===== src/rtl/instruction_fetch_queue_if.sv =====
// Bus bundle for instruction_fetch_queue: instruction-memory port, decode
// handshake, branch redirect inputs and queue occupancy.
//
// Handshake: the fetch queue presents an entry with valid_out=1; decode takes
// it by holding ready_in=1 in the same cycle, and the transfer happens at the
// rising edge where both are high. The data fields stay stable while
// valid_out=1 and ready_in=0.
//
// master = the fetch queue, slave = the surrounding pipeline / memory.
interface instruction_fetch_queue_if #(
  parameter int ADDR_W  = 64,
  parameter int INSTR_W = 32,
  parameter int DEPTH   = 4
);
  logic [ADDR_W-1:0]          imem_addr;
  logic [INSTR_W-1:0]         imem_data;
  logic                       redirect;
  logic                       Branchreg;
  logic [ADDR_W-1:0]          add_pc;
  logic [ADDR_W-1:0]          read_data_1;
  logic                       valid_out;
  logic                       ready_in;
  logic [INSTR_W-1:0]         instruction_out;
  logic [ADDR_W-1:0]          PC_out;
  logic [ADDR_W-1:0]          PC_branch_link_out;
  logic [$clog2(DEPTH):0]     count;

  modport master (
    output imem_addr, valid_out, instruction_out, PC_out, PC_branch_link_out, count,
    input  imem_data, redirect, Branchreg, add_pc, read_data_1, ready_in
  );

  modport slave (
    input  imem_addr, valid_out, instruction_out, PC_out, PC_branch_link_out, count,
    output imem_data, redirect, Branchreg, add_pc, read_data_1, ready_in
  );
endinterface


===== src/rtl/instruction_fetch_queue.sv =====
// Instruction fetch queue: runs fetch ahead of decode by sequential PC+4 into
// a DEPTH-entry circular buffer of {PC, instruction, PC+4} triples. A branch
// redirect flushes the buffer and restarts fetch at the resolved target.
//
// Optional feature macro: FETCH_BYPASS_EN. When defined, an empty queue with
// decode ready passes the current memory word straight to the outputs in the
// same cycle instead of buffering it first.
module instruction_fetch_queue #(
  parameter int                ADDR_W   = 64,
  parameter int                INSTR_W  = 32,
  parameter int                DEPTH    = 4,
  parameter logic [ADDR_W-1:0] RESET_PC = '0
) (
  input  logic clock,
  input  logic reset,
  instruction_fetch_queue_if.master bus
);

  localparam int PTR_W = $clog2(DEPTH);
  localparam int CNT_W = PTR_W + 1;

  logic [ADDR_W-1:0]  fetch_pc;
  logic [PTR_W-1:0]   wr_ptr;
  logic [PTR_W-1:0]   rd_ptr;
  logic [CNT_W-1:0]   count_q;

  logic [ADDR_W-1:0]  pc_mem    [DEPTH];
  logic [INSTR_W-1:0] instr_mem [DEPTH];
  logic [ADDR_W-1:0]  link_mem  [DEPTH];

  logic [ADDR_W-1:0]  fetch_pc_plus4;
  logic [ADDR_W-1:0]  target;
  logic               head_valid;
  logic               full;
  logic               bypass;
  logic               deq;
  logic               enq;

  assign fetch_pc_plus4 = fetch_pc + ADDR_W'(4);
  assign target         = bus.Branchreg ? bus.read_data_1 : bus.add_pc;
  assign head_valid     = (count_q != '0);
  assign full           = (count_q == CNT_W'(DEPTH));

`ifdef FETCH_BYPASS_EN
  // Empty queue and decode waiting: hand the memory word over directly.
  assign bypass = !head_valid && !bus.redirect && bus.ready_in;
`else
  assign bypass = 1'b0;
`endif

  // A queued head is consumed whenever decode is ready, even in a redirect cycle.
  assign deq = head_valid && bus.ready_in;
  // Room exists if not full, or if the head leaves in the same cycle.
  assign enq = !bus.redirect && !bypass && (!full || deq);

  assign bus.imem_addr = fetch_pc;
  assign bus.count     = count_q;

  // Head presentation: queued entry, bypassed fetch word, or all zeros when idle.
  always_comb begin
    bus.valid_out          = 1'b0;
    bus.instruction_out    = '0;
    bus.PC_out             = '0;
    bus.PC_branch_link_out = '0;
    if (head_valid) begin
      bus.valid_out          = 1'b1;
      bus.instruction_out    = instr_mem[rd_ptr];
      bus.PC_out             = pc_mem[rd_ptr];
      bus.PC_branch_link_out = link_mem[rd_ptr];
    end else if (bypass) begin
      bus.valid_out          = 1'b1;
      bus.instruction_out    = bus.imem_data;
      bus.PC_out             = fetch_pc;
      bus.PC_branch_link_out = fetch_pc_plus4;
    end
  end

  // Control state: fetch PC, pointers and occupancy; redirect flushes everything.
  always_ff @(posedge clock) begin
    if (reset) begin
      fetch_pc <= RESET_PC;
      wr_ptr   <= '0;
      rd_ptr   <= '0;
      count_q  <= '0;
    end else if (bus.redirect) begin
      fetch_pc <= target;
      wr_ptr   <= '0;
      rd_ptr   <= '0;
      count_q  <= '0;
    end else begin
      if (deq) begin
        rd_ptr <= rd_ptr + PTR_W'(1);
      end
      if (enq) begin
        wr_ptr <= wr_ptr + PTR_W'(1);
      end
      if (enq || bypass) begin
        fetch_pc <= fetch_pc_plus4;
      end
      case ({enq, deq})
        2'b10:   count_q <= count_q + CNT_W'(1);
        2'b01:   count_q <= count_q - CNT_W'(1);
        default: count_q <= count_q;
      endcase
    end
  end

  // Entry storage; contents beyond count are don't-care so no reset is needed.
  always_ff @(posedge clock) begin
    if (enq && !reset) begin
      pc_mem[wr_ptr]    <= fetch_pc;
      instr_mem[wr_ptr] <= bus.imem_data;
      link_mem[wr_ptr]  <= fetch_pc_plus4;
    end
  end

endmodule


===== src/flat_wrapper.sv =====
// flat-port wrapper written by rule: the top's interface ports become plain ports
module instruction_fetch_queue_flat 
#(
  parameter int                ADDR_W   = 64,
  parameter int                INSTR_W  = 32,
  parameter int                DEPTH    = 4,
  parameter logic [ADDR_W-1:0] RESET_PC = '0
)
  (clock, reset, bus_imem_addr, bus_valid_out, bus_instruction_out, bus_PC_out, bus_PC_branch_link_out, bus_count, bus_imem_data, bus_redirect, bus_Branchreg, bus_add_pc, bus_read_data_1, bus_ready_in);
  instruction_fetch_queue_if #(.ADDR_W(ADDR_W), .INSTR_W(INSTR_W), .DEPTH(DEPTH)) bus_i ();
  input  logic clock;
  input  logic reset;
  output wire logic [$bits(bus_i.imem_addr)-1:0] bus_imem_addr;
  output wire logic [$bits(bus_i.valid_out)-1:0] bus_valid_out;
  output wire logic [$bits(bus_i.instruction_out)-1:0] bus_instruction_out;
  output wire logic [$bits(bus_i.PC_out)-1:0] bus_PC_out;
  output wire logic [$bits(bus_i.PC_branch_link_out)-1:0] bus_PC_branch_link_out;
  output wire logic [$bits(bus_i.count)-1:0] bus_count;
  input wire logic [$bits(bus_i.imem_data)-1:0] bus_imem_data;
  input wire logic [$bits(bus_i.redirect)-1:0] bus_redirect;
  input wire logic [$bits(bus_i.Branchreg)-1:0] bus_Branchreg;
  input wire logic [$bits(bus_i.add_pc)-1:0] bus_add_pc;
  input wire logic [$bits(bus_i.read_data_1)-1:0] bus_read_data_1;
  input wire logic [$bits(bus_i.ready_in)-1:0] bus_ready_in;
  assign bus_imem_addr = bus_i.imem_addr;
  assign bus_valid_out = bus_i.valid_out;
  assign bus_instruction_out = bus_i.instruction_out;
  assign bus_PC_out = bus_i.PC_out;
  assign bus_PC_branch_link_out = bus_i.PC_branch_link_out;
  assign bus_count = bus_i.count;
  assign bus_i.imem_data = bus_imem_data;
  assign bus_i.redirect = bus_redirect;
  assign bus_i.Branchreg = bus_Branchreg;
  assign bus_i.add_pc = bus_add_pc;
  assign bus_i.read_data_1 = bus_read_data_1;
  assign bus_i.ready_in = bus_ready_in;
  instruction_fetch_queue #(.ADDR_W(ADDR_W), .INSTR_W(INSTR_W), .DEPTH(DEPTH), .RESET_PC(RESET_PC)) u_core (.clock(clock), .reset(reset), .bus(bus_i));
endmodule

===== config.mk =====
export PLATFORM = ihp-sg13g2
export DESIGN_NAME = instruction_fetch_queue_flat
export DESIGN_NICKNAME = d
export VERILOG_FILES = /design/src/rtl/instruction_fetch_queue_if.sv /design/src/rtl/instruction_fetch_queue.sv /design/src/flat_wrapper.sv
export SDC_FILE = /design/constraint.sdc
export NUM_CORES = 1
export LEC_CHECK = 0
export ABC_AREA = 1
export BUFFER_PORTS_ARGS = -buffer_cell sg13g2_buf_1
export CORE_MARGIN = 20
export CORE_UTILIZATION = 53
export DETAILED_ROUTE_END_ITERATION = 6
export PLACE_DENSITY = 0.77
export REMOVE_ABC_BUFFERS = 1
export SLEW_MARGIN = 25
export SYNTH_ARGS = -nofsm -noshare
export SYNTH_HDL_FRONTEND = slang
export SYNTH_SLANG_ARGS = --single-unit
export TNS_END_PERCENT = 100

===== constraint.sdc =====
create_clock -name clock -period 2.35 [get_ports clock]
set_clock_uncertainty 0.05 [all_clocks]
set_input_delay 0.235 -clock clock [delete_from_list [all_inputs] [get_ports clock]]
set_output_delay 0.235 -clock clock [all_outputs]
set_load 0.02 [all_outputs]

==> flow_metrics.tcl, run 1 <==
set metrics [dict create \
    run_status "finished with violations" \
    failed_checks "fanout limit, setup timing" \
    ys_seq_elements 705 \
    fmax_mhz 347 \
    numClockSinks 705 \
    cts_made_buffers 106 \
    dieArea_um2 148000 \
    crit_fanout 5 \
    drt_iter0_markers 1771 \
    required_ns 2.52 \
    path_common_cell "nor3_2" \
    grt_overflow_total 0 \
    maxCapViolations 0 \
    well_tap_count 0 \
    crit_arrival_ns 3.05 \
    startpoint_type "register" \
    grt_start_max_net_pins 17 \
    synth_warnings 1 \
    synth_cells 4041 \
    drc 0 \
    tritoncts "done" \
    pre_cts_ws_ns -0.364 \
    clockBufferDepth 3 \
    gp_congestion 0.570 \
    reg2reg_depth 21 \
    placement.io_buffers 392 \
    cts_root_buffer "buf_16" \
    nFillCells 5531 \
    die_h_um 385 \
    drv_slew 0 \
    slowest_delay_ns 0.18 \
    post-synth-top-area-cell "dfrbpq_1" \
    period_share_pct 123 \
    netlist_area_um2 63100 \
    synth_top_area_share_pct 54.8 \
    grt_pass1_vias 31000 \
    initial_core_util_pct 53.8 \
    antenna_left 0 \
    hold_depth 3 \
    setup_violations 210 \
    drv_fanout 1 \
    nNetsFinal 5734 \
    die_w_um 385 \
    grt.total_usage_pct 12.7 \
    antenna_cells 0 \
    antenna_found_initial 0 \
    synth_cell_types 30 \
    ys.flop_type "dfrbpq_1" \
    detail_route.wl_per_cell_um 26.9 \
    powerDensity_nw_per_um2 404 \
    ios 393 \
    htree_levels 4 \
    seq_area_frac_synth_pct 54.8 \
    cellLeakagePower_nw 2820 \
    rsz0062_at_grt "yes" \
    slowest_stage "dfrbpq_1" \
    layout_min_cycle_time_ns 2.88 \
    via_per_inst 5.66 \
    dr.pass1.iters 5 \
    synth.avg_cell_area_um2 15.6 \
    vdd.ir_drop.worst_uv 11500 \
    core.rowCount 90 \
    relSlewSlack_pct 83.1 \
    clock_latency_ns 0.35 \
    tightest_slew_ns 0.424 \
    dp_hpwl_um 116000 \
    vias 31600 \
    core_um2 117000 \
    drive_gt1_share_pct 7.84 \
    critPathTopFamily "simple AND/OR/NAND/NOR gates" \
    crit_type "reg -> reg" \
    cp_num_buf_inv 6 \
    wl_um 150000 \
    synth_area_leaders "dfrbpq_1 (55%), a21oi_1 (9.1%), o21ai_1 (8.1%)" \
    hold_class "in -> reg" \
    critical_path_depth 21 \
    grt_pass1_wl_um 222000 \
    path_cells "nand2_2 > nor3_2 > nand4_1 > buf_4 > nor3_2 > nand4_1 > buf_1 > nor3_2 > nand4_1 > buf_4 > nor3_2 > nand3_1 > nor3_2 > nand3_1 > buf_4 > nor3_2 > buf_8 > nand2_2 > xnor2_1 > buf_2 > mux2_1" \
    finalWorstSetupSlack_ns -0.530 \
    hold_violations 0 \
    end_kind "register" \
    clk_pin_slew_ns 0.02 \
    area_growth_pct 27.4 \
    power_mw 32.5 \
]
-- Yosys cell counts (all sizes together), types with 27 or more instances --
library cell,n
mux2,113
a21oi,632
nand2b,257
nand2,476
dfrbpq,705
nor3,27
inv,348
xnor2,32
nor2,265
buf,360
a22oi,59
o21ai,563
nand3,177
-- worst min-delay path, cell delays in order --
cell and delay [ns]:
buf_1 0.06, o21ai_1 0.06, o21ai_1 0.04
-- layout make-up --
type / count / area (um^2) / share of cell area [%]
Clock buffer: 114 / 5170 / 6.43
Clock inverter: 1 / 5.44 / 0.00677
Inverter: 348 / 1930 / 2.39
Multi-Input combinational cell: 2627 / 24500 / 30.5
Sequential cell: 705 / 34500 / 43.0
Tie cell: 705 / 5120 / 6.37
Timing Repair Buffer: 1076 / 9080 / 11.3
-- state kept, by name (all words and copies together) (netlist names), named ones only --
| register | cells |
|---|---|
| u_core.bus.imem_addr | 64 |
| u_core.wr_ptr | 2 |
| u_core.link_mem | 250 |
| u_core.instr_mem | 128 |
| u_core.rd_ptr | 2 |
| u_core.pc_mem | 254 |
| u_core.bus.count | 3 |
-- repair_timing --
action	in CTS	in global routing
endpoints found under the setup margin	163	272
gates resized for setup	63	143
setup buffers	51	49
hold endpoints to repair	38	0
pin swaps	18	45
hold buffers	33	0
-- cell usage in the layout (no fill, tap or decap), types with 10 or more instances in the layout --
cell / instances
a21oi_2: 50
nand3_1: 177
nor2_1: 252
nor3_2: 13
a21oi_1: 582
nor3_1: 14
buf_8: 38
nand4_1: 10
xnor2_1: 32
nand2_1: 404
nor2_2: 13
mux2_1: 113
nand2_2: 72
a22oi_1: 59
dlygate4sd3_1: 33
buf_4: 17
tiehi: 705
inv_1: 338
buf_1: 884
nand2b_1: 256
buf_2: 103
o21ai_1: 563
dfrbpq_1: 704
buf_16: 115
-- final timing paths --
kind                                                           start  slack, ns                                   end
worst max-delay path            u_core.bus.imem_addr[3]$_SDFFE_PP0P_      -0.53      u_core.link_mem[0][52]$_DFFE_PP_
worst min-delay path                                   bus_add_pc[0]       0.06  u_core.bus.imem_addr[0]$_SDFFE_PP0P_
worst max register to register  u_core.bus.imem_addr[3]$_SDFFE_PP0P_      -0.53      u_core.link_mem[0][52]$_DFFE_PP_
worst min register to register     u_core.instr_mem[1][21]$_DFFE_PP_       0.23     u_core.instr_mem[1][21]$_DFFE_PP_
-- cells by family (layout without fill, tap and decap cells) --
family	Yosys count	after routing	synth area share, %
AOI/OAI and AO/OA	1260	1260	18.3
muxes	113	113	3.25
DFF	705	705	54.8
xor gates and xnor gates	33	33	0.759
and+or+nand+nor	1221	1221	15.6
buffers and inverters	708	1539	7.26
other	1	705	0.0115
-- report_power, final --
part	switching, mW	internal (mW)	total (mW)
combinational	1.74	1.19	2.94
clock	3.63	7.04	10.7
sequential	0.505	18.3	18.9
total	5.88	26.6	32.5
-- per-layer routing --
| metal | share of wire [%] | wire length [um] | global-route usage (%) | up-vias |
|---|---|---|---|---|
| Metal1 | - | - | - | 16300 |
| Metal2 | 51 | 76300 | 30.7 | 14400 |
| Metal3 | 45 | 67900 | 20.8 | 899 |
| Metal4 | 4.0 | 6000 | 0.255 | 12 |
| Metal5 | 0.046 | 69 | 0 | - |
-- stage by stage --
step	instance area, um^2	setup TNS [ns]	utilization [%]	hold slack (ns)	std cells
5_1_grt	80400	-111.88	68.6	0.0186	5576
4_1_cts	79400	-29.26	67.7	0.0135	5541
3_5_place_dp	73100	-28.15	62.3	0.228	5343
6_report	80400	-63.72	68.6	0.0606	5576
3_3_place_gp	73100	-11.10	62.3	0.224	5343
2_1_floorplan	65500	-4359.65	-	0.216	4385
Power figures use the tool's default switching activity.
==> inputs of run 2 (changes only) <==
- CORE_ASPECT_RATIO: not set -> 0.7
- SLEW_MARGIN: 25 -> 0
==> run 2 against run 1 <==
The run still ends with fanout limit, setup timing unresolved. Via count up 0.79%. Critical path depth up 3. Utilization increased by 0.37 points. Worst hold slack gained 0.0074 ns. Sequential share of layout area down 0.054 points. Wire length increased by 1.4%. Fmax increased by 2.7%. First-iteration DRC count is 9.3% higher. Largest cell class unchanged. Clock power is essentially flat. Cell area increased by 0.13%.
==> flow_metrics.tcl, run 2 (same netlist as run 1, synthesis figures left out) <==
set metrics [dict create \
    core_um2 117000 \
    hold_violations 0 \
    relSlewSlack_pct 82.9 \
    wl_metal2_um 78500 \
    maxCapViolations 0 \
    drv_slew 0 \
    drv_fanout 1 \
    wl_um 152000 \
    setup_violations 173 \
    power_mw 32.5 \
    ios 393 \
    dieArea_um2 149000 \
    placement.io_buffers 392 \
    drc 0 \
    final_common_cell "buf_1" \
    top_register "u_core.pc_mem" \
    antenna_left 0 \
    highest_layer "Metal5" \
    end_kind "register" \
    cp_num_buf_inv 8 \
    slowest_delay_ns 0.19 \
    nNetsFinal 5730 \
    cts_root_buffer "buf_16" \
    cts_made_buffers 106 \
    required_ns 2.50 \
    dp_hpwl_um 118000 \
    drt_iter0_markers 1936 \
    setup_tns_ns -47.26 \
    largest_register_ffs 254 \
    vias 31800 \
    core.rowCount 75 \
    initial_core_util_pct 54.0 \
    well_tap_count 0 \
    grt_start_max_net_pins 17 \
    area_growth_pct 27.6 \
    grt.total_usage_pct 12.8 \
    final_cell_mix "buf_1 (888), tiehi (705), dfrbpq_1 (704)" \
    slowest_stage "dfrbpq_1" \
    cellLeakagePower_nw 2770 \
    antenna_found_initial 0 \
    layout_min_cycle_time_ns 2.80 \
    failed_checks "fanout limit, setup timing" \
    dp_cells 5343 \
    rsz0062_at_grt "yes" \
    clk_pin_slew_ns 0.02 \
    hold_class "in -> reg" \
    reg2reg_setup_slack_ns -0.45 \
    grt_overflow_total 0 \
    via_per_inst 5.71 \
    drive_gt1_share_pct 8.13 \
    dr_wl_metal4_um 8550 \
    critPathTopFamily "simple AND/OR/NAND/NOR gates" \
    postLayoutCellArea_um2 80500 \
    detail_route.wl_per_cell_um 27.4 \
    fin_cells 5572 \
    vdd.ir_drop.worst_uv 16200 \
    crit_arrival_ns 2.95 \
    pre_cts_ws_ns -0.514 \
    numClockSinks 705 \
    htree_levels 4 \
    finalWorstSetupSlack_ns -0.454 \
    powerDensity_nw_per_um2 404 \
    antenna_cells 0 \
    grt_pass1_wl_um 226000 \
    path_cells "nand2_2 > nor3_2 > nand4_1 > buf_4 > nor3_2 > nand4_1 > nor3_2 > nand4_1 > buf_4 > buf_8 > nor2_2 > buf_1 > inv_2 > nor2_2 > nand2_2 > nor2_2 > buf_8 > buf_8 > and3_2 > nand3_1 > xnor2_1 > buf_2 > nand2_2 > o21ai_1" \
    run_status "finished with violations" \
    crit_type "reg -> reg" \
    gp_congestion 0.508 \
    metal3_length_um 65300 \
    period_share_pct 119 \
    clockBufferDepth 3 \
    die_h_um 329 \
    startpoint_type "register" \
    grt_pass1_vias 31300 \
    nFillCells 5525 \
    reg_top3 "u_core.pc_mem (254), u_core.link_mem (250), u_core.instr_mem (128)" \
    placed_cell_area_um2 73100 \
    tritoncts "done" \
    dr.pass1.iters 7 \
    die_w_um 452 \
    clock_latency_ns 0.34 \
    fmax_mhz 357 \
    crit_fanout 5 \
    tightest_slew_ns 0.429 \
]
## run 2: cell count changes in the layout (fill, tap and decap cells not counted), sizes merged
cell         delta
buf             -2
dlygate4sd3     -2
## run 2: per-stage QoR
stage,utilization (%),hold WS [ns]
2_1_floorplan,-,0.216
3_3_place_gp,62.6,0.225
6_report,68.9,0.0679
5_1_grt,68.9,0.0154
4_1_cts,68.6,0.00272
3_5_place_dp,62.6,0.229
## run 2: layer usage
layer	track usage, %	vias up
Metal1	-	16300
Metal4	0.686	19
Metal2	31.6	14400
Metal5	0	-
Metal3	20.2	1104
## run 2: cell type report
type | instances | area (um^2) | area share [%]
flip-flops and latches | 705 | 34500 | 42.9
multi-input cells | 2627 | 24600 | 30.6
repair buffers | 1072 | 9080 | 11.3
clock buffers | 114 | 5170 | 6.42
tie cells | 705 | 5120 | 6.36
inverters | 348 | 1950 | 2.43
clock inverters | 1 | 5.44 | 0.00676
## run 2: worst reg2reg max path, stage delays in order, from the launching register on
cell      delay, ns
dfrbpq_1       0.19
nand2_2        0.07
nor3_2         0.09
nand4_1        0.17
buf_4          0.14
nor3_2         0.09
nand4_1        0.16
nor3_2         0.13
nand4_1        0.15
buf_4          0.13
buf_8          0.08
nor2_2         0.07
buf_1          0.09
inv_2          0.03
nor2_2         0.06
nand2_2        0.09
nor2_2         0.11
buf_8          0.11
buf_8          0.07
and3_2         0.13
nand3_1        0.09
xnor2_1        0.11
buf_2          0.14
nand2_2        0.06
o21ai_1        0.05
## run 2: worst paths after layout
| path | depth (start not counted) | end | start |
|---|---|---|---|
| setup / recovery | 24 | u_core.link_mem[1][61]$_DFFE_PP_ | u_core.bus.imem_addr[3]$_SDFFE_PP0P_ |
| hold / removal | 3 | u_core.instr_mem[2][10]$_DFFE_PP_ | bus_imem_data[10] |
| hold reg to reg | 2 | u_core.pc_mem[0][9]$_DFFE_PP_ | u_core.pc_mem[0][9]$_DFFE_PP_ |
| setup reg to reg | 24 | u_core.link_mem[1][61]$_DFFE_PP_ | u_core.bus.imem_addr[3]$_SDFFE_PP0P_ |
## run 2: what timing repair did
action,in CTS,in global routing
gates resized for setup,124,105
hold buffers,31,0
setup endpoints to repair,193,263
setup buffers,104,41
endpoints found under the hold margin,46,0
pin swaps,23,19
## run 2: where the power goes
part           total (mW)  switching (mW)  internal (mW)
Combinational        2.94            1.74           1.19
Clock                10.7            3.64           7.04
Sequential           18.9           0.516           18.3
Total                32.5            5.90           26.6
==> inputs of run 3 (changes only) <==
- CORE_UTILIZATION: 53 -> 59
- MAX_ROUTING_LAYER: not set -> Metal4
- PLACE_DENSITY: 0.77 -> 0.82
- clock period: 2.35 -> 3.2 ns (I/O delays scaled with it)
==> run 3 against run 2 <==
The run ends with fanout limit unresolved. Utilization increased by 4.9 points. Final cell count down 3.4%. Die area decreased by 9.1%. Sequential power decreased by 26%. Clock power shrank 27%. Count of clock-buffer cells in the layout is the same. Sequential share of layout area increased by 1.8 points. Fmax down 8.0%. First-iteration DRC count rose by 8.3%. Critical path type unchanged.
==> flow_metrics.tcl, run 3 (same netlist as run 1, synthesis figures left out) <==
set metrics [dict create \
    final_common_cell "buf_1" \
    dp_hpwl_um 113000 \
    htree_levels 4 \
    wl_um 147000 \
    numClockSinks 705 \
    clockBufferDepth 3 \
    cts_root_buffer "buf_16" \
    gp_congestion 0.633 \
    clock_latency_ns 0.34 \
    fmax_mhz 328 \
    reg2reg_setup_slack_ns 0.15 \
    reg_top3 "u_core.pc_mem (254), u_core.link_mem (250), u_core.instr_mem (128)" \
    core_um2 105000 \
    finalWorstSetupSlack_ns 0.154 \
    top_register "u_core.pc_mem" \
    crit_end "u_core.bus.imem_addr[43]$_SDFFE_PP0P_" \
    pre_cts_ws_ns -0.333 \
    crit_fanout 5 \
    grt_start_max_net_pins 17 \
    crit_arrival_ns 3.20 \
    hold_violations 0 \
    wl_metal2_um 76200 \
    failed_checks "fanout limit" \
    nNetsFinal 5540 \
    die_h_um 314 \
    cts_made_buffers 106 \
    crit_type "reg -> reg" \
    rsz0062_at_grt "yes" \
    die_w_um 431 \
    clk_pin_slew_ns 0.03 \
    drv_fanout 1 \
    dr_wl_metal4_um 7730 \
    dieArea_um2 135000 \
    powerDensity_nw_per_um2 307 \
    run_status "finished with violations" \
    layout_min_cycle_time_ns 3.05 \
    hold_class "in -> reg" \
    timing.hold.ws_ns 0.102 \
    reg2reg_depth 21 \
    r2r_start "u_core.bus.imem_addr[4]$_SDFFE_PP0P_" \
    area_growth_pct 22.5 \
    dr.pass1.iters 5 \
    required_ns 3.35 \
    antenna_left 0 \
    vdd.ir_drop.worst_uv 11400 \
    drv_slew 0 \
    holdCritStartpoint "bus_imem_data[0]" \
    antenna_found_initial 0 \
    relSlewSlack_pct 80.8 \
    detail_route.wl_per_cell_um 27.3 \
    tightest_slew_ns 0.481 \
    grt_overflow_total 0 \
    placement.io_buffers 392 \
    vias 31300 \
    drt_iter0_markers 2097 \
    largest_register_ffs 254 \
    maxCapViolations 0 \
    antenna_cells 0 \
    drive_gt1_share_pct 3.31 \
    cellLeakagePower_nw 2180 \
    ios 393 \
    grt_pass1_wl_um 222000 \
    grt_pass1_vias 31000 \
    metal3_length_um 63100 \
    well_tap_count 0 \
    initial_core_util_pct 60.2 \
    tritoncts "done" \
    timing.rr.end "u_core.bus.imem_addr[43]$_SDFFE_PP0P_" \
    setup_violations 0 \
    via_per_inst 5.81 \
    grt.total_usage_pct 18.9 \
    startpoint "u_core.bus.imem_addr[4]$_SDFFE_PP0P_" \
    final_cell_mix "buf_1 (847), tiehi (705), dfrbpq_1 (702)" \
    drc 0 \
    startpoint_type "register" \
    period_share_pct 95.2 \
    core.rowCount 71 \
    end_kind "register" \
]
## run 3: what timing repair did
action / 4_1_cts / 5_1_grt
setup buffers: 11 / 18
hold buffers: 2 / 0
pin swaps: 9 / 15
setup endpoints to repair: 103 / 93
cloned: 0 / 0
gates resized for setup: 2 / 11
endpoints found under the hold margin: 2 / 0
## run 3: cell type report
type                    count  area [um^2]
clock buffers             114         5170
tie cells                 705         5120
flip-flops and latches    705        34500
fillers                  4707        27500
repair buffers            882         6570
clock inverters             1         5.44
inverters                 348         1910
multi-input cells        2627        24000
## run 3: worst min-delay path by stage
stage	endpoint	slack (ns)	depth (start not counted)
final	u_core.instr_mem[2][0]$_DFFE_PP_	0.10	3
after global routing	u_core.instr_mem[2][21]$_DFFE_PP_	0.03	3
after CTS	u_core.instr_mem[2][21]$_DFFE_PP_	0.002	3
after detailed placement	u_core.pc_mem[1][52]$_DFFE_PP_	0.23	2
after global placement	u_core.pc_mem[1][40]$_DFFE_PP_	0.22	2
after floorplan	u_core.instr_mem[0][0]$_DFFE_PP_	0.22	2
## run 3: worst max-delay path: stages, from the launching register on
cell	delay [ns]
dfrbpq_2	0.20
inv_4	0.04
nor3_2	0.12
nand4_1	0.17
buf_4	0.14
nor3_2	0.11
nand4_1	0.15
nor3_2	0.14
nand4_1	0.20
buf_2	0.15
nor3_2	0.18
buf_1	0.14
nand2_2	0.10
nor2_2	0.13
nand4_1	0.14
buf_4	0.13
nor2_2	0.11
nand2_1	0.11
xnor2_1	0.10
buf_2	0.13
nand2_1	0.07
a21oi_1	0.07
## run 3: routing by layer
metal | up-vias | part of all wire, % | GRT usage (%)
Metal4 | 0 | 5.3 | 0.578
Metal2 | 14300 | 52 | 34.0
Metal5 | - | 0 | -
Metal1 | 15900 | - | -
Metal3 | 1083 | 43 | 21.4
## run 3: through the flow
stage               cell area [um^2]  power, mW  TNS (ns)  util [%]  std cells
floorplan                      65500       15.3  -3702.24         -       4385
global placement               71800       15.8     -3.56      68.5       5236
detailed placement             71800       15.9    -14.82      68.5       5236
CTS                            77100       23.7         0      73.6       5364
global route                   77300       24.4    -0.819      73.8       5382
finish                         77300       23.7         0      73.8       5382
## run 3: power breakdown
part	internal (mW)	switching (mW)	total, mW
Clock	5.17	2.67	7.83
Combinational	0.815	1.24	2.05
Sequential	13.5	0.387	13.9
Total	19.5	4.29	23.7
